**config.mk**
```make
export PLATFORM = asap7
export DESIGN_NAME = axi4_mem_read_slave_flat
export DESIGN_NICKNAME = d
export VERILOG_FILES = /design/src/rtl/axi4_mem_read_slave_if.sv /design/src/rtl/axi4_mem_read_slave.sv /design/src/flat_wrapper.sv
export SDC_FILE = /design/constraint.sdc
export NUM_CORES = 1
export LEC_CHECK = 0
export BUFFER_PORTS_ARGS = -buffer_cell BUFx2_ASAP7_75t_R
export CAP_MARGIN = 10
export CORE_MARGIN = 1
export CORE_UTILIZATION = 60
export CORNER = BC
export CTS_BUF_LIST = BUFx8_ASAP7_75t_R
export DETAILED_ROUTE_END_ITERATION = 6
export PLACE_DENSITY = 0.85
export SLEW_MARGIN = 20
export SYNTH_ARGS = -nofsm -noshare
export SYNTH_HDL_FRONTEND = slang
export SYNTH_SLANG_ARGS = --single-unit
```
**constraint.sdc**
```tcl
# times in ps, capacitances in fF
create_clock -name clk -period 665 [get_ports clk]
set_clock_uncertainty 20 [all_clocks]
set_input_delay 66.5 -clock clk [delete_from_list [all_inputs] [get_ports clk]]
set_output_delay 66.5 -clock clk [all_outputs]
set_load 0.5 [all_outputs]
```
**src/rtl/axi4_mem_read_slave_if.sv**
```systemverilog
// AXI4 read-address and read-data channel bundles used by the block-RAM read slave.
// The spec-facing modport names (in/out) sit next to the usual master/slave views.

interface axi4_ar_intf #(
  parameter int ADDR_WIDTH = 32,
  parameter int ID_WIDTH   = 1,
  parameter int USER_WIDTH = 1
);
  logic                  arvalid;
  logic                  arready;
  logic [ADDR_WIDTH-1:0] araddr;
  logic [7:0]            arlen;
  logic [2:0]            arsize;
  logic [1:0]            arburst;
  logic [ID_WIDTH-1:0]   arid;
  logic                  arlock;
  logic [3:0]            arcache;
  logic [2:0]            arprot;
  logic [3:0]            arqos;
  logic [USER_WIDTH-1:0] aruser;

  modport master (
    output arvalid, araddr, arlen, arsize, arburst, arid,
           arlock, arcache, arprot, arqos, aruser,
    input  arready
  );

  modport slave (
    input  arvalid, araddr, arlen, arsize, arburst, arid,
           arlock, arcache, arprot, arqos, aruser,
    output arready
  );

  modport in (
    input  arvalid, araddr, arlen, arsize, arburst, arid,
           arlock, arcache, arprot, arqos, aruser,
    output arready
  );
endinterface

interface axi4_r_intf #(
  parameter int DATA_WIDTH = 32,
  parameter int ID_WIDTH   = 1
);
  logic                  rvalid;
  logic                  rready;
  logic [DATA_WIDTH-1:0] rdata;
  logic [1:0]            rresp;
  logic                  rlast;
  logic [ID_WIDTH-1:0]   rid;

  modport master (
    output rvalid, rdata, rresp, rlast, rid,
    input  rready
  );

  modport slave (
    input  rvalid, rdata, rresp, rlast, rid,
    output rready
  );

  modport out (
    output rvalid, rdata, rresp, rlast, rid,
    input  rready
  );
endinterface

```
**src/rtl/axi4_mem_read_slave.sv**
```systemverilog
// AXI4 read slave in front of a synchronous block RAM: accepts one AR burst at a time,
// walks its beat addresses, reads one RAM word per beat and returns beats on R through a
// 2-entry first-word-fall-through buffer. The beat whose RAM data is arriving this cycle
// is presented directly on R when the buffer is empty, giving AR-to-R latency of 2 cycles.

module axi4_mem_read_slave #(
  parameter int ADDR_WIDTH     = 32,
  parameter int DATA_WIDTH     = 32,
  parameter int ID_WIDTH       = 1,
  parameter int MEM_ADDR_WIDTH = 10
) (
  input  logic                      clk,
  input  logic                      rst,
  axi4_ar_intf.in                   ar,
  axi4_r_intf.out                   r,
  output logic                      mem_rd_en,
  output logic [MEM_ADDR_WIDTH-1:0] mem_rd_addr,
  input  logic [DATA_WIDTH-1:0]     mem_rd_data
);

  localparam int BYTES     = DATA_WIDTH / 8;
  localparam int LB        = $clog2(BYTES);
  localparam int CAP_SHIFT = LB + MEM_ADDR_WIDTH;

  localparam logic [1:0] RESP_OKAY   = 2'b00;
  localparam logic [1:0] RESP_SLVERR = 2'b10;
  localparam logic [1:0] BURST_FIXED = 2'b00;
  localparam logic [1:0] BURST_WRAP  = 2'b10;

  typedef enum logic {IDLE, BURST} state_t;

  typedef struct packed {
    logic [DATA_WIDTH-1:0] data;
    logic [1:0]            resp;
    logic                  last;
    logic [ID_WIDTH-1:0]   id;
  } beat_t;

  state_t state, state_next;
  logic   ar_ready_int;
  logic   ar_hs;

  logic [ADDR_WIDTH-1:0] addr, addr_next;
  logic [ADDR_WIDTH-1:0] step, wrap_mask;
  logic [7:0]            len, beat;
  logic [2:0]            size;
  logic [1:0]            burst;
  logic [ID_WIDTH-1:0]   id;
  logic                  size_err;
  logic                  addr_err;
  logic                  beat_err;
  logic                  is_last;

  logic                  issue;
  logic [2:0]            occupancy;
  logic                  pop;

  logic                  infl_v;
  logic                  infl_err;
  logic                  infl_last;
  logic [ID_WIDTH-1:0]   infl_id;
  beat_t                 infl_beat;

  beat_t                 fifo_mem [2];
  logic                  rd_ptr, wr_ptr;
  logic [1:0]            fifo_count;
  logic                  fifo_empty;
  logic                  push;
  logic                  pop_fifo;
  beat_t                 head;

  logic                  unused_sideband;

  assign unused_sideband = ^{ar.arlock, ar.arcache, ar.arprot, ar.arqos, ar.aruser};

  // Beats beyond the RAM capacity get an error response instead of a RAM read.
  if (CAP_SHIFT < ADDR_WIDTH) begin : g_cap_check
    assign addr_err = |(addr >> CAP_SHIFT);
  end else begin : g_no_cap_check
    assign addr_err = 1'b0;
  end

  assign beat_err  = size_err | addr_err;
  assign is_last   = (beat == len);
  assign pop       = r.rvalid & r.rready;
  assign occupancy = {1'b0, fifo_count} + {2'b00, infl_v} - {2'b00, pop};
  assign issue     = (state == BURST) && (occupancy < 3'd2);
  assign ar_hs     = ar.arvalid & ar_ready_int;
  assign ar.arready = ar_ready_int;

  assign mem_rd_en   = issue & ~beat_err;
  assign mem_rd_addr = addr[LB +: MEM_ADDR_WIDTH];

  // State register for the accept/walk controller.
  always_ff @(posedge clk) begin
    if (rst) state <= IDLE;
    else     state <= state_next;
  end

  // Next state and arready: accept in IDLE, return to IDLE on the edge issuing the last beat.
  always_comb begin
    state_next   = state;
    ar_ready_int = 1'b0;
    case (state)
      IDLE: begin
        ar_ready_int = ~rst;
        if (ar.arvalid && ar_ready_int) state_next = BURST;
      end
      BURST: begin
        if (issue && is_last) state_next = IDLE;
      end
      default: state_next = IDLE;
    endcase
  end

  // Next beat address for FIXED, WRAP and INCR (reserved burst type behaves as INCR).
  always_comb begin
    step      = ADDR_WIDTH'(1) << size;
    wrap_mask = ((ADDR_WIDTH'(len) + ADDR_WIDTH'(1)) << size) - ADDR_WIDTH'(1);
    addr_next = addr + step;
    if (burst == BURST_FIXED)
      addr_next = addr;
    else if (burst == BURST_WRAP)
      addr_next = (addr & ~wrap_mask) | ((addr + step) & wrap_mask);
  end

  // Burst context: latched on AR acceptance, advanced on every issued beat.
  always_ff @(posedge clk) begin
    if (rst) begin
      addr     <= '0;
      len      <= '0;
      size     <= '0;
      burst    <= '0;
      id       <= '0;
      size_err <= 1'b0;
      beat     <= '0;
    end else if (ar_hs) begin
      addr     <= ar.araddr;
      len      <= ar.arlen;
      size     <= ar.arsize;
      burst    <= ar.arburst;
      id       <= ar.arid;
      size_err <= (int'(ar.arsize) > LB);
      beat     <= '0;
    end else if (issue) begin
      addr     <= addr_next;
      beat     <= beat + 8'd1;
    end
  end

  // In-flight stage: the beat issued last cycle, whose RAM data is on mem_rd_data now.
  always_ff @(posedge clk) begin
    if (rst) begin
      infl_v    <= 1'b0;
      infl_err  <= 1'b0;
      infl_last <= 1'b0;
      infl_id   <= '0;
    end else begin
      infl_v    <= issue;
      infl_err  <= beat_err;
      infl_last <= is_last;
      infl_id   <= id;
    end
  end

  assign infl_beat.data = infl_err ? '0 : mem_rd_data;
  assign infl_beat.resp = infl_err ? RESP_SLVERR : RESP_OKAY;
  assign infl_beat.last = infl_last;
  assign infl_beat.id   = infl_id;

  assign fifo_empty = (fifo_count == 2'd0);
  assign pop_fifo   = pop & ~fifo_empty;
  assign push       = infl_v & ~(fifo_empty & pop);
  assign head       = fifo_empty ? infl_beat : fifo_mem[rd_ptr];

  assign r.rvalid = ~fifo_empty | infl_v;
  assign r.rdata  = head.data;
  assign r.rresp  = head.resp;
  assign r.rlast  = head.last;
  assign r.rid    = head.id;

  // Buffer storage: an in-flight beat not consumed directly is parked with its data.
  always_ff @(posedge clk) begin
    if (push) fifo_mem[wr_ptr] <= infl_beat;
  end

  // Buffer pointers and occupancy.
  always_ff @(posedge clk) begin
    if (rst) begin
      rd_ptr     <= 1'b0;
      wr_ptr     <= 1'b0;
      fifo_count <= 2'd0;
    end else begin
      if (push)     wr_ptr <= ~wr_ptr;
      if (pop_fifo) rd_ptr <= ~rd_ptr;
      fifo_count <= fifo_count + {1'b0, push} - {1'b0, pop_fifo};
    end
  end

endmodule

```
**src/flat_wrapper.sv**
```systemverilog
// flat-port wrapper written by rule: the top's interface ports become plain ports
module axi4_mem_read_slave_flat 
#(
  parameter int ADDR_WIDTH     = 32,
  parameter int DATA_WIDTH     = 32,
  parameter int ID_WIDTH       = 1,
  parameter int MEM_ADDR_WIDTH = 10
)
  (clk, rst, mem_rd_en, mem_rd_addr, mem_rd_data, ar_arvalid, ar_araddr, ar_arlen, ar_arsize, ar_arburst, ar_arid, ar_arlock, ar_arcache, ar_arprot, ar_arqos, ar_aruser, ar_arready, r_rvalid, r_rdata, r_rresp, r_rlast, r_rid, r_rready);
  axi4_ar_intf #(.ADDR_WIDTH(ADDR_WIDTH), .ID_WIDTH(ID_WIDTH)) ar_i ();
  axi4_r_intf #(.DATA_WIDTH(DATA_WIDTH), .ID_WIDTH(ID_WIDTH)) r_i ();
  input  logic clk;
  input  logic rst;
  output logic mem_rd_en;
  output logic [MEM_ADDR_WIDTH-1:0] mem_rd_addr;
  input  logic [DATA_WIDTH-1:0] mem_rd_data;
  input wire logic [$bits(ar_i.arvalid)-1:0] ar_arvalid;
  input wire logic [$bits(ar_i.araddr)-1:0] ar_araddr;
  input wire logic [$bits(ar_i.arlen)-1:0] ar_arlen;
  input wire logic [$bits(ar_i.arsize)-1:0] ar_arsize;
  input wire logic [$bits(ar_i.arburst)-1:0] ar_arburst;
  input wire logic [$bits(ar_i.arid)-1:0] ar_arid;
  input wire logic [$bits(ar_i.arlock)-1:0] ar_arlock;
  input wire logic [$bits(ar_i.arcache)-1:0] ar_arcache;
  input wire logic [$bits(ar_i.arprot)-1:0] ar_arprot;
  input wire logic [$bits(ar_i.arqos)-1:0] ar_arqos;
  input wire logic [$bits(ar_i.aruser)-1:0] ar_aruser;
  output wire logic [$bits(ar_i.arready)-1:0] ar_arready;
  output wire logic [$bits(r_i.rvalid)-1:0] r_rvalid;
  output wire logic [$bits(r_i.rdata)-1:0] r_rdata;
  output wire logic [$bits(r_i.rresp)-1:0] r_rresp;
  output wire logic [$bits(r_i.rlast)-1:0] r_rlast;
  output wire logic [$bits(r_i.rid)-1:0] r_rid;
  input wire logic [$bits(r_i.rready)-1:0] r_rready;
  assign ar_i.arvalid = ar_arvalid;
  assign ar_i.araddr = ar_araddr;
  assign ar_i.arlen = ar_arlen;
  assign ar_i.arsize = ar_arsize;
  assign ar_i.arburst = ar_arburst;
  assign ar_i.arid = ar_arid;
  assign ar_i.arlock = ar_arlock;
  assign ar_i.arcache = ar_arcache;
  assign ar_i.arprot = ar_arprot;
  assign ar_i.arqos = ar_arqos;
  assign ar_i.aruser = ar_aruser;
  assign ar_arready = ar_i.arready;
  assign r_rvalid = r_i.rvalid;
  assign r_rdata = r_i.rdata;
  assign r_rresp = r_i.rresp;
  assign r_rlast = r_i.rlast;
  assign r_rid = r_i.rid;
  assign r_i.rready = r_rready;
  axi4_mem_read_slave #(.ADDR_WIDTH(ADDR_WIDTH), .DATA_WIDTH(DATA_WIDTH), .ID_WIDTH(ID_WIDTH), .MEM_ADDR_WIDTH(MEM_ADDR_WIDTH)) u_core (.clk(clk), .rst(rst), .ar(ar_i), .r(r_i), .mem_rd_en(mem_rd_en), .mem_rd_addr(mem_rd_addr), .mem_rd_data(mem_rd_data));
endmodule
```
# Yosys cells after proc, flatten, opt, wreduce, memory -nomap -nowiden
# Memory sizes are Yosys's and may differ from the RTL's. A register that Yosys moved wholly into a read port is not among the register bits.
# Cells that the tools add are included.
# classes
mux	15
order_cmp	2
bitwise_logic	19
addsub	8
n_eq_ne	3
reduce_logical	9
shifts	2
# ops
operator	n
2-to-1 mux 32 bit	5
AND 32 bit	2
2-to-1 mux 36 bit	1
adder 32 bit	1
NOT 32 bit	1
bitwise OR 32 bit	1
<< shifter 1 x 3 -> 32 bit (first input constant)	1
<< shifter 32 x 3 -> 32 bit	1
subtractor 32 x 1 -> 32 bit (second input constant)	1
OR reduction 20 bit	1
adder 8 x 1 -> 9 bit (second input constant)	1
adder 8 x 1 -> 8 bit (second input constant)	1
== test 8 bit	1
2-to-1 mux 1 bit	7
NOT 1 bit	7
AND 1 bit	6
zero test 2 bit	2
adder 2 x 1 -> 3 bit	1
greater-than comparator 3 x 2 -> 1 bit (second input constant)	1
logical AND 1 bit	3
less-than comparator 3 x 2 -> 1 bit (second input constant)	1
subtractor 3 x 1 -> 3 bit	1
adder 2 x 1 -> 2 bit	1
== test 2 bit (second input constant)	1
other kinds (8)	9
# word_totals
input_bits	95
ff_bits	64
out_inout_bits	49
mem_bits_rw	72
elab_cells	74
memories	1
# memory_table
memory	words	width	read_ports	rd_ports_with_merged_regs	write_ports	line_no	source
u_core.fifo_mem	2	36	1	1	1	axi4_mem_read_slave.sv:64	beat_t fifo_mem [2];

# Longest topological paths before layout
# Gate-level depths: netlist of run 1.
# logic_depth
word_depth	10
mapped_depth	17
mapped_depth_nobuf	12

# Least setup slack after synthesis of run 1
# Ideal clock, no wire load.
# synth_timing
path_type	reg-to-reg
from	register u_core.size[2]
to	register u_core.addr[29]
setup_slack_ps	230.8
synth_period_minus_slack_ps	434.2
arrival_ps	405.0
setup_ps	9.2
stages_incl_launch_ff	18
t_required_ps	635.8
path_buffers	5
cell_sequence	DFFHQNx1 -> BUFx3 -> BUFx2 -> BUFx2 -> AND3x1 -> NAND2x1 -> FAx1 -> INVx1 -> OA21x2 -> OA21x2 -> OA33x2 -> OA211x2 -> BUFx2 -> OR3x1 -> BUFx3 -> OR4x1 -> OA211x2 -> AO221x1
# synth_between
elab_chain_len	9
word_cells_on_any_way	12
classes_between	add/sub: 2; shift: 2; mux: 4; bitwise: 4
# synth_lines
element	line_no	source
start: declaration	axi4_mem_read_slave.sv:46	logic [2:0] size;
start signal: assignment	axi4_mem_read_slave.sv:140	size <= ar.arsize;
<< shifter 32 x 3 -> 32 bit	axi4_mem_read_slave.sv:119	wrap_mask = ((ADDR_WIDTH'(len) + ADDR_WIDTH'(1)) << size) - ADDR_WIDTH'(1);
subtractor 32 x 1 -> 32 bit	axi4_mem_read_slave.sv:119	
NOT 32 bit	axi4_mem_read_slave.sv:124	addr_next = (addr & ~wrap_mask) | ((addr + step) & wrap_mask);
AND 32 bit	axi4_mem_read_slave.sv:124	
bitwise OR 32 bit	axi4_mem_read_slave.sv:124	
2-to-1 mux 32 bit (*)	axi4_mem_read_slave.sv:123	else if (burst == BURST_WRAP)
2-to-1 mux 32 bit (*)	axi4_mem_read_slave.sv:121	if (burst == BURST_FIXED)
2-to-1 mux 32 bit (*)	axi4_mem_read_slave.sv:145	end else if (issue) begin
2-to-1 mux 32 bit (*)	axi4_mem_read_slave.sv:137	end else if (ar_hs) begin
end signal: assignment	axi4_mem_read_slave.sv:138	addr <= ar.araddr;
end signal: assignment	axi4_mem_read_slave.sv:146	addr <= addr_next;
end: declaration	axi4_mem_read_slave.sv:43	logic [ADDR_WIDTH-1:0] addr, addr_next;
# Mark *: on every way between the ends. The rest lies on a longest branch, timed or not. The select of a mux whose other input is x is not followed.
# A chain may end at the register's enable or synchronous reset.

# Final worst setup path of run 1
# layout_timing
from	register u_core.size[1]
to	register u_core.addr[29]
# The elaborated chain is that of the path after synthesis.

==> results, run 1 <==
- The flow ran to the end, and the final reports show no timing, DRC or antenna violations.
- Data on the critical path is required at its endpoint by 691 ps.
- Power comes to 1060 uW.
- The first global-routing pass estimated 4.22 mm of wire.
- The first-pass iteration count of the detailed router is 4.
- In the global route stage, overall resource usage came out at 0.112.
- The total number of yosys warnings is 1.
- The placeable core area is 215 sq um.
- Using the TritonRoute via totals, the vias-per-cell ratio works out to 7.80.
- The number of resized instances in the post-cts repair step is 0.
- For this run, the leading register cell type out of synthesis is DFFHQNx1_ASAP7_75t_R.
- The buffer type at the clock tree root is BUFx8_ASAP7_75t_R.
- For this run, the register share of the synthesized area comes to 0.301.
- At the worst endpoint, the arrival time is 479 ps.
- The portion of the clock cycle consumed by the worst path in the final layout is 0.680.
- The clock reaches the later pin of the worst-skew pair after 51 ps.
- The number of register bits inferred by synthesis is 135.
- Power spread over the standard cell area amounts to 7420 nW/um^2.
- The count of unique library cells instantiated by Yosys is 44.
- The tool flagged a number of max-cap violations equal to 0.
- From synthesis to final layout, the design area changed by 8.66%.
- The final weighted congestion in routability-driven placement is 0.557.
- The leakage power total is 0.0917 uW.
- The post-synthesis cell type with the largest combined area is DFFHQNx1_ASAP7_75t_R.
- The first-iteration detailed-routing DRC count is 353.
- In the synthesized netlist, the cells that appear most often are AO21x1_ASAP7_75t_R (143), DFFHQNx1_ASAP7_75t_R (135), NOR2x1_ASAP7_75t_R (94).
- The min-delay analysis places its worst path in the category input pin to register.
- The sort of element at the end of the critical path is a register.
- The number of diodes is 0.
- The post-synthesis cell area is 131 sq um.
- The peak per-stage delay on the critical path is 46 ps.
- The width of the die is 16.8 um.
- The worst pin sits at a relative slew slack of 0.245.
- Setup repair after global routing left no endpoint under its margin.
- In the routed design, unresolved DRC markers number 0.
- The signal on the critical path passes through BUFx3, INVx2, OR3x1, FAx1, INVx1, OA21x2, OA21x2, OA33x2, OA211x2, OR3x1, OR4x1, OA211x2, AO221x1.
- The share of synthesized area in the top cell type comes to 0.301.
- The setup fix buffers added after clock tree synthesis is 0.
- TritonCTS built the clock tree.
- The via count of the first global-routing pass was 8,978.
- The worst-path maximum fanout is 28.
- In the final layout, the multi-input gates occupy 80.7 sq um.
- The number of failing hold endpoints at the final stage is 0.
- The final design utilization is 0.662.
- Entering global routing, the biggest net connects 71 pins.
- The synthesized area per cell is 0.120 sq um.
- For the pin with the worst max-slew slack, the measured transition is 242 ps.
- The initial utilization of the core area, before any placement, comes to 0.609.
- The critical path is of the register to register type.
- The number of ports placed on the die boundary is 144.
- The max-slew violation count is 0.
- At the end of the flow, the number of nets in the layout was 1,248.
- The clock sink count is 135.
- The nature of the critical path startpoint is a register.
- The number of nets produced by synthesis is 1,186.
- The total die area is 281 sq um.
- The proportion of register bits with asynchronous set or reset after synthesis is 0.
- The H-tree was split into 4 levels.
- After legalization and detailed placement, the total HPWL measured 1.80 mm.
- The cell count after synthesis came out at 1,090.
- For this design, the CTS-stage hold fixing added 0 buffers.
- Of the cells placed in the final design, the portion with a size suffix greater than 1 is 0.376.
- Clock-pin slew was measured on the worst setup and hold paths at 15 ps.
- After layout, the minimum clock period comes to 452 ps.
- The count of standard-cell rows is 54.
- The worst-path cell with the longest stage delay is OR3x1_ASAP7_75t_R.
- In the post-synthesis netlist, the biggest area contributors are DFFHQNx1_ASAP7_75t_R (30%), AO21x1_ASAP7_75t_R (9.6%), NOR2x1_ASAP7_75t_R (6.3%).
- The longest clock path from root to sink contains 2 buffers.
- Fill cells in the final layout number 1,157.
- The number of CTS-inserted buffers is 17.
- The sequential cells in the finished layout cover a total of 39.4 sq um.
- The total global routing overflow is 0.
- Port buffering added 129 buffers.
- The count of nets left with antenna violations once routing finished came out at 0.
- The die is 16.8 um tall.
- VDD sags by at most 0.00215 V.
- The peak clock frequency supported by timing is 2.21 GHz.
- Setup total negative slack on the finished layout was measured at 0 ps.
- Wires add up to 2.64 mm.
- Among all cell types in the netlist, the one instantiated most often is AO21x1_ASAP7_75t_R.
- The final setup violation count is 0.
- The total via count in the routed design is 9,932.
- After detailed routing, the average wire length per cell comes to 2.07 um.
## kinds of logic after synthesis
family / after synthesis / synth area share
AND/OR/NAND/NOR: 393 / 0.275
AO/OA/AOI/OAI: 343 / 0.296
buffers and inverters: 182 / 0.0837
flip-flops: 135 / 0.301
XOR/XNOR: 35 / 0.0430
adder cells (fa/ha/maj): 1 / 0.00156
other: 1 / 0.000334
## cell type report
cell class	instances	area share
Clock buffer	18	0.0221
Sequential cell	135	0.277
Timing Repair Buffer	136	0.0724
Tap cell	108	0.0221
Multi-Input combinational cell	772	0.567
Inverter	89	0.0276
Clock inverter	14	0.0116
Tie cell	1	0.000307
## per-stage QoR
stage,hold slack [ps],instances,setup WS (ps),cell area [sq um]
floorplan,14.0,1090,231,131
global placement,15.0,1238,220,137
detailed placement,15.6,1238,217,137
CTS,9.87,1270,222,142
global route,7.80,1273,204,142
finish,8.74,1273,213,142
## state kept, by name (all words and copies together) (netlist names), named ones only
signal / count
u_core.len: 8
u_core.addr: 32
u_core.fifo_count: 2
u_core.id: 1
u_core.infl_err: 1
u_core.wr_ptr: 1
u_core.rd_ptr: 1
u_core.fifo_mem: 70
u_core.infl_v: 1
u_core.size_err: 1
u_core.size: 3
u_core.burst: 2
u_core.beat: 8
u_core.infl_last: 1
u_core.state: 1
u_core.infl_id: 1
## report_power, final
group | switching, uW | internal [uW] | total (uW)
combinational | 148 | 186 | 333
sequential | 57.9 | 395 | 453
clock | 135 | 135 | 270
total | 340 | 715 | 1060
## routing by layer
layer	wire (um)	global-route usage	vias to the layer above
M3	1280	0.221	604
M1	-	-	3914
M5	94	0.0320	0
M6	0	0	0
M4	272	0.0298	110
M7	0	0	-
M2	987	0.263	5304
## worst max-delay path: cells and delay by family (launching register included)
kind	cells	cell delay [ps]
simple gates	3	119
buf+inv	3	89
flops	1	36
compound gates	6	144
fa+ha+maj	1	25
## path summary, 6_finish.rpt
kind                          startpoint                           end  slack [ps]  cells past startpoint
max reg2reg  u_core.size[1]$_SDFFE_PP0P_  u_core.addr[29]$_SDFFE_PP0P_         213                     13
min                          ar_arlen[2]    u_core.len[2]$_SDFFE_PP0P_           9                      2
max          u_core.size[1]$_SDFFE_PP0P_  u_core.addr[29]$_SDFFE_PP0P_         213                     13
min reg2reg       u_core.id$_SDFFE_PP0P_     u_core.infl_id$_SDFF_PP0_          16                      1
## cells in the final DEF (no fill, tap or decap), drive strengths merged, types with 27 or more instances in the layout
cell type	synthesis	layout
AND2	69	69
AND3	37	37
AO21	143	143
BUF	93	154
DFFHQN	135	135
INV	89	101
NAND2	68	68
NOR2	94	94
OA21	53	53
OA211	59	59
OR3	47	47
XNOR2	27	27
Note: power is estimated with default switching activity, not from simulation.
==> inputs of run 2 (changes only) <==
--- a/config.mk
+++ b/config.mk
@@ -8,11 +8,11 @@
 export BUFFER_PORTS_ARGS = -buffer_cell BUFx2_ASAP7_75t_R
 export CAP_MARGIN = 10
 export CORE_MARGIN = 1
-export CORE_UTILIZATION = 60
+export CORE_UTILIZATION = 54
 export CORNER = BC
 export CTS_BUF_LIST = BUFx8_ASAP7_75t_R
 export DETAILED_ROUTE_END_ITERATION = 6
-export PLACE_DENSITY = 0.85
+export PLACE_DENSITY = 0.81
 export SLEW_MARGIN = 20
 export SYNTH_ARGS = -nofsm -noshare
 export SYNTH_HDL_FRONTEND = slang
==> constraint.sdc (replaced) <==
# times in ps, capacitances in fF
create_clock -name clk -period 401 [get_ports clk]
set_clock_uncertainty 20 [all_clocks]
set_input_delay 40.1 -clock clk [delete_from_list [all_inputs] [get_ports clk]]
set_output_delay 40.1 -clock clk [all_outputs]
set_load 0.5 [all_outputs]
==> run 2 against run 1 <==
  * Wire length is 4.5% higher
  * Critical path type unchanged
  * Clock power grew 83%
  * Utilization shrank 2.9 points
  * Critical path depth fell by 1
  * Die area is 9.8% higher
  * Worst setup slack got worse by 190 ps
  * Maximum frequency rose by 20%
  * Sequential power is 63% higher
  * Non-clock buffer count increased by 89
  * Hold slack got worse by 6.2 ps
==> results, run 2 (synthesis gave the netlist of run 1 again) <==
- Timing would allow up to 2.65 GHz.
- Dividing the final minimum period by the clock period gives 0.941.
- After floorplanning, the core was sized to cover 239 sq um.
- For this configuration, the core starts out at a cell density of 0.549.
- The endpoint arrival time on the critical path is 404 ps.
- Across all register-to-register paths, the minimum setup slack is 24 ps.
- Along the worst path, the maximum fanout reaches 9.
- The final weighted congestion in routability-driven placement is 0.573.
- The CTS tree is built.
- The end of the worst register-to-register path is u_core.addr[29]$_SDFFE_PP0P_.
- The count of standard-cell rows is 57.
- Across the run, the number of max-cap violations was 0.
- STA classifies the critical path endpoint as a register.
- The max-slew violation count is 0.
- After the first detailed-routing iteration, the DRC count stood at 352.
- The analysis attributes to cell leakage a power of 0.0969 uW.
- The tree is rooted in a BUFx8_ASAP7_75t_R.
- The first-pass GRT wire length is 4.39 mm.
- The clock edge transition at the registers on the reported setup and hold paths is 16 ps.
- The wire length on M2 is 1.05 mm.
- The flow ran to the end, and the final reports show no timing, DRC or antenna violations.
- The total via count in the routed design is 10,300.
- The number of flip-flops under the largest register name is 70.
- The area growth from synthesis to layout is 15.3%.
- The number of ports placed on the die boundary is 144.
- The count of nets left with antenna violations once routing finished came out at 0.
- The number of resized instances in the post-cts repair step is 0.
- From left edge to right edge, the die measures 17.6 um.
- The total overflow left after global routing is 0.
- At the worst endpoint, the required time is 428 ps.
- After detailed routing, the number of remaining DRC violations is 0.
- The layout cell share with drive strength beyond 1 is 0.423.
- TritonCTS created 17 clock buffers.
- The floorplan step defined a die boundary enclosing 309 sq um.
- Ranked by flip-flop count, first place goes to u_core.fifo_mem.
- IR analysis of the VDD net gives a maximum drop of 0.00361 V.
- For this run, the total global-route usage over all layers was measured as 0.107.
- In the final layout, the registers with the most flip-flops are u_core.fifo_mem x70, u_core.addr x32.
- The nature of the critical path startpoint is a register.
- The first-pass iteration count of the detailed router is 4.
- The worst hold path belongs to the class input pin to register.
- The hold-fix buffer count after cts is 75.
- The critical path is of the register to register type.
- The launch point of the worst hold path is ar_araddr[0].
- The routed design uses 260 um of M4 wire.
- The per-cell via count in the routed design is 7.52.
- The power per standard cell area is 12,000 nW/um^2.
- The via count of the first global-routing pass is 9,356.
- Once the clock tree was built, the setup fixing pass inserted 0 buffers.
- The number of failing hold endpoints at the final stage is 0.
- The maximum number of pins on one net before global-route repair is 71.
- The max-slew headroom at the worst pin is 0.452.
- The die extent in y is 17.6 um.
- The number of cells on the worst hold path is 4.
- The final HPWL from detailed placement is 1.87 mm.
- For this run, the post-layout net count is 1,337.
- The H-tree depth is 4.
- The leading cell type in the layout, fill and taps excluded is BUFx2_ASAP7_75t_R.
- The clock sink count is 135.
- In this run the deepest clock path goes through 2 buffers.
- The worst register-to-register path begins at u_core.size[0]$_SDFFE_PP0P_.
- The length of routed M3 wiring is 1.34 mm.
- The final setup violation count is 0.
- After routing, the total negative slack on setup checks comes to 0 ps.
- The repair_antennas step left the layout with diodes totalling 0.
- Counting I/O delays and the setup requirement, the final critical path takes 377 ps.
- The hold path endpoint is u_core.addr[0]$_SDFFE_PP0P_.
- For the worst flop-to-flop path, the logic depth is 12.
- The overall power consumption is 1810 uW.
- Clock latency on the worst-skew pair, taken at its later pin, is 49 ps.
- Setup repair after global routing left no endpoint under its margin.
- The final routed wirelength across all metal layers is 2.75 mm.
- In the layout the commonest cells are BUFx2_ASAP7_75t_R (205), AO21x1_ASAP7_75t_R (143), DFFHQNx1_ASAP7_75t_R (134).
- After detailed routing, the average wire length per cell comes to 2.01 um.
- In this run the tool buffered the top-level ports with 129 buffer cells.
- The slew of the pin with the lowest slew margin is 175 ps.
==> run 2: layer usage <==
metal,up-vias,track usage,part of all wire
M1,4093,-,-
M2,5475,0.253,0.38
M3,612,0.218,0.49
M4,110,0.0213,0.094
M5,0,0.0316,0.037
M6,0,0,0
M7,-,0,0
==> run 2: final cells by class <==
| cell class | count | area, sq um |
|---|---|---|
| Timing Repair Buffer | 225 | 17.0 |
| Clock inverter | 15 | 3.46 |
| Multi-Input combinational cell | 772 | 80.9 |
| Tie cell | 1 | 0.0437 |
| Sequential cell | 135 | 39.4 |
| Fill cell | 1232 | 87.6 |
| Inverter | 89 | 3.92 |
| Tap cell | 114 | 3.32 |
| Clock buffer | 17 | 2.97 |
==> run 2: worst max path at each step <==
stage | start | to | slack [ps]
after floorplan | u_core.size[1]$_SDFFE_PP0P_ | u_core.addr[29]$_SDFFE_PP0P_ | 0.3
after CTS | u_core.size[0]$_SDFFE_PP0P_ | u_core.addr[29]$_SDFFE_PP0P_ | 26
after detailed placement | u_core.size[0]$_SDFFE_PP0P_ | u_core.addr[29]$_SDFFE_PP0P_ | 23
after global placement | u_core.size[0]$_SDFFE_PP0P_ | u_core.addr[29]$_SDFFE_PP0P_ | 28
after global routing | u_core.size[0]$_SDFFE_PP0P_ | u_core.addr[29]$_SDFFE_PP0P_ | 15
final | u_core.size[0]$_SDFFE_PP0P_ | u_core.addr[29]$_SDFFE_PP0P_ | 24
==> run 2: where the power goes <==
group	switching, uW	leakage [uW]	total [uW]	internal (uW)
Combinational	263	0.0708	585	322
Sequential	83.9	0.0219	737	653
Clock	264	0.00415	493	229
Total	610	0.0969	1810	1200
==> run 2: through the flow <==
| stage | setup slack [ps] | cells | util | cell area [sq um] | hold slack (ps) |
|---|---|---|---|---|---|
| floorplan | 0.310 | 1090 | - | 132 | 14.0 |
| global placement | 28.2 | 1259 | 0.582 | 139 | 15.0 |
| detailed placement | 22.6 | 1259 | 0.582 | 139 | 15.2 |
| CTS | 26.0 | 1366 | 0.632 | 151 | 0.0848 |
| global route | 15.2 | 1368 | 0.633 | 151 | 0.397 |
| finish | 23.8 | 1368 | 0.633 | 151 | 2.58 |
==> run 2: critical path, stage by stage (launching register included) <==
cell	delay [ps]
DFFHQNx1_ASAP7_75t_R	47
AND3x4_ASAP7_75t_R	27
NAND2x2_ASAP7_75t_R	8
FAx1_ASAP7_75t_R	23
INVx1_ASAP7_75t_R	15
OA21x2_ASAP7_75t_R	20
OA21x2_ASAP7_75t_R	16
OA33x2_ASAP7_75t_R	29
OA211x2_ASAP7_75t_R	33
OR3x1_ASAP7_75t_R	46
OR4x1_ASAP7_75t_R	40
OA211x2_ASAP7_75t_R	25
AO221x1_ASAP7_75t_R	22
==> inputs of run 3 (changes only) <==
--- a/config.mk
+++ b/config.mk
@@ -13,7 +13,6 @@
 export CTS_BUF_LIST = BUFx8_ASAP7_75t_R
 export DETAILED_ROUTE_END_ITERATION = 6
 export PLACE_DENSITY = 0.81
-export SLEW_MARGIN = 20
 export SYNTH_ARGS = -nofsm -noshare
 export SYNTH_HDL_FRONTEND = slang
 export SYNTH_SLANG_ARGS = --single-unit
==> constraint.sdc (replaced) <==
# times in ps, capacitances in fF
create_clock -name clk -period 401 [get_ports clk]
set_clock_uncertainty 20 [all_clocks]
set_input_delay 0 -clock clk [delete_from_list [all_inputs] [get_ports clk]]
set_output_delay 0 -clock clk [all_outputs]
set_load 0.5 [all_outputs]
==> run 3 against run 2 <==
  * Hold slack improved by 0.24 ps
  * Highest routed layer unchanged
  * Total power rose by 6.7%
  * First-iteration DRC count fell by 19%
  * Clock power rose by 3%
  * Sequential share of layout area fell by 3.2 points
  * Sequential power rose by 0.5%
  * Final cell count rose by 21%
  * Via count rose by 14%
==> results, run 3 (synthesis gave the netlist of run 1 again) <==
- The final routed wirelength across all metal layers is 3.19 mm.
- The path class of the tightest hold or removal check is input pin to register.
- Detailed placement finished with a half-perimeter wire length of 1.87 mm.
- The share of power burned in combinational logic is 0.354.
- The worst-path maximum fanout is 9.
- On the worst path, the slowest cell contributes a delay of 47 ps.
- In this run the most used layer during global routing was M2.
- The first-pass iteration count of the detailed router is 4.
- The library cells used most frequently in the layout, excluding fill and tap cells, are BUFx2_ASAP7_75t_R (490), AO21x1_ASAP7_75t_R (143), DFFHQNx1_ASAP7_75t_R (134).
- TritonCTS built the clock tree.
- Of the total power, the share spent switching nets is 0.338.
- The number of diodes is 0.
- The length of routed M3 wiring is 1.65 mm.
- Traced cell by cell, the critical path runs through AND3x4, NAND2x2, FAx1, INVx1, OA21x2, OA21x2, OA33x2, OA211x2, OR3x2, OR3x1, AO32x1, BUFx2, OA21x2, BUFx2.
- For this configuration, the core starts out at a cell density of 0.549.
- For flop-to-flop paths, the worst setup slack is 14 ps.
- The number of failing hold endpoints at the final stage is 0.
- In the global route stage, M2 resource usage came out at 0.271.
- The count of antenna-violating nets left after detailed routing is 0.
- The sum of M4 wire segment lengths after detailed routing is 314 um.
- For this run, the top clock speed supported by timing is 2.58 GHz.
- The clock sink count is 135.
- Data arrives at the worst endpoint at 411 ps.
- The die is 17.6 um wide.
- The area growth from synthesis to layout is 31.1%.
- In the global route stage, M4 resource usage came out at 0.0250.
- The setup fix buffers added after clock tree synthesis is 0.
- Of the cells placed in the final design, the portion with a size suffix greater than 1 is 0.531.
- The number of CTS-inserted buffers is 17.
- The overall routing resource usage is 0.117.
- The worst setup path is launched from a register.
- In this run the cell area measured after placement is 139 sq um.
- The clock network power share is 0.263.
- The placeable core area is 239 sq um.
- The reported max-cap violation count is 0.
- The max-slew violation count is 0.
- For this design the top-level I/O count stands at 144.
- The power spent charging and discharging nets is 655 uW.
- Power spread over the standard cell area amounts to 11,300 nW/um^2.
- The final setup violation count is 0.
- The clock latency reported for the late side of the worst-skew pair is 49 ps.
- Setup repair after global routing left no endpoint under its margin.
- The worst slack at placement is 22.7 ps.
- The worst path required time is 425 ps.
- The most prevalent standard cell on the critical path is OA21x2_ASAP7_75t_R.
- The largest registers in the layout are u_core.fifo_mem x70, u_core.addr x32.
- Summing all multi-input logic gate instances after layout gives 80.9 sq um.
- The total global routing overflow is 0.
- The total die area is 309 sq um.
- The floorplan has 57 rows.
- The final weighted congestion in routability-driven placement is 0.570.
- The number of fill cells in the layout is 1,000.
- The worst setup path is captured at a register.
- The leading cell type in the layout, fill and taps excluded is BUFx2_ASAP7_75t_R.
- The area of all sequential standard cells is 39.4 sq um.
- The max-slew headroom at the worst pin is 0.446.
- In the post-route analysis, the smallest setup slack over all paths is 13.7 ps.
- Input and output buffers added on the ports amount to 129.
- For this run, design rule violations remaining after detail routing come to 0.
- The finished cells cover 172 sq um.
- The H-tree depth is 4.
- In the finished design, the share of the clock period the worst path needs comes to 0.966.
- The detailed router finished its first iteration with 285 violations.
- The clock edge transition at the registers on the reported setup and hold paths is 15 ps.
- The buffer type at the clock tree root is BUFx8_ASAP7_75t_R.
- Cell internal power was estimated by the tool at 1280 uW.
- The global routing M3 resource utilization is 0.245.
- The run finished with clean final reports.
- The via count of the first global-routing pass was 10,600.
- In the final timing run, aggregate negative setup slack is 0 ps.
- The clock period could shrink to 387 ps.
- The worst setup path is of the register to register kind.
- On the critical path, the stage with the largest delay is an instance of DFFHQNx1_ASAP7_75t_R.
- The wire length on M2 is 1.13 mm.
- The slew of the pin with the lowest slew margin is 177 ps.
- The per-cell via count in the routed design is 7.10.
- The routed layout has 11,700 vias.
- The register with the most flip-flops is u_core.fifo_mem.
- The first global-routing pass estimated 4.83 mm of wire.
- The share of total power dissipated in sequential elements is 0.383.
- The worst-case clock buffer depth is 2.
- The register with the most flip-flops in the layout has 70 of them.
- The leakage power total is 0.111 uW.
- The die is 17.6 um tall.
- The maximum number of pins on one net before global-route repair is 53.
- Dividing the detail-routed wire length by the instance count gives 1.93 um.
- After the last flow step, the layout net total stands at 1,623.
- The worst IR drop on VDD is 0.00482 V.
==> run 3: cell count changes in the layout (fill, tap and decap cells not counted) <==
cell,before,now
INVx3_ASAP7_75t_R,2,0
CKINVDCx9p33_ASAP7_75t_R,0,1
BUFx6f_ASAP7_75t_R,5,3
BUFx3_ASAP7_75t_R,15,18
CKINVDCx5p33_ASAP7_75t_R,2,3
OR3x1_ASAP7_75t_R,47,46
OR3x2_ASAP7_75t_R,0,1
INVx8_ASAP7_75t_R,2,5
BUFx2_ASAP7_75t_R,205,490
CKINVDCx6p67_ASAP7_75t_R,4,1
==> run 3: path summary, 6_finish.rpt <==
kind	cells after the start	end	start
max	14	u_core.addr[17]$_SDFFE_PP0P_	u_core.size[0]$_SDFFE_PP0P_
min	7	u_core.id$_SDFFE_PP0P_	ar_arid
max reg2reg	14	u_core.addr[17]$_SDFFE_PP0P_	u_core.size[0]$_SDFFE_PP0P_
min reg2reg	1	u_core.infl_id$_SDFF_PP0_	u_core.id$_SDFFE_PP0P_
==> run 3: area by class of cell <==
cell class                      instances  share of cell area
Multi-Input combinational cell        772               0.471
Sequential cell                       135               0.229
Timing Repair Buffer                  511               0.220
Inverter                               89              0.0228
Clock inverter                         15              0.0200
Tap cell                              114              0.0194
Clock buffer                           17              0.0173
Tie cell                                1            0.000255
==> run 3: through the flow <==
stage	instances	util	hold WS [ps]	total power, uW
floorplan	1090	-	-14.4	1250
global placement	1261	0.583	-2.89	1310
detailed placement	1261	0.583	-2.88	1320
CTS	1552	0.689	-40.6	1900
global route	1654	0.720	1.37	1990
finish	1654	0.720	2.82	1940
==> run 3: power by group through the flow <==
stage	registers (uW)	clock network [uW]	logic, uW
detailed placement	757	0	561
CTS	740	510	651
global route	746	527	713
finish	741	510	686
floorplan	736	0	515
global placement	756	0	556
==> run 3: worst max-delay path: cells and delay by family, from the launching register on <==
family                   cells  cell delay, ps
buffers and inverters        3              43
flip-flops                   1              47
adder cells (fa/ha/maj)      1              23
AND/OR/NAND/NOR              4             108
AO/OA/AOI/OAI                6             138
==> run 3: per-layer routing <==
metal  part of all wire  vias up
M1                    -     4664
M2                 0.35     6178
M3                 0.52      790
M4                0.099      112
M5                0.030        0
M6                    0        0
M7                    0        -
==> run 3: repair_timing <==
item / in CTS / in global routing
hold buffers: 259 / 102
setup endpoints to repair: 0 / 1
resized for setup: 0 / 1
endpoints found under the hold margin: 125 / 47
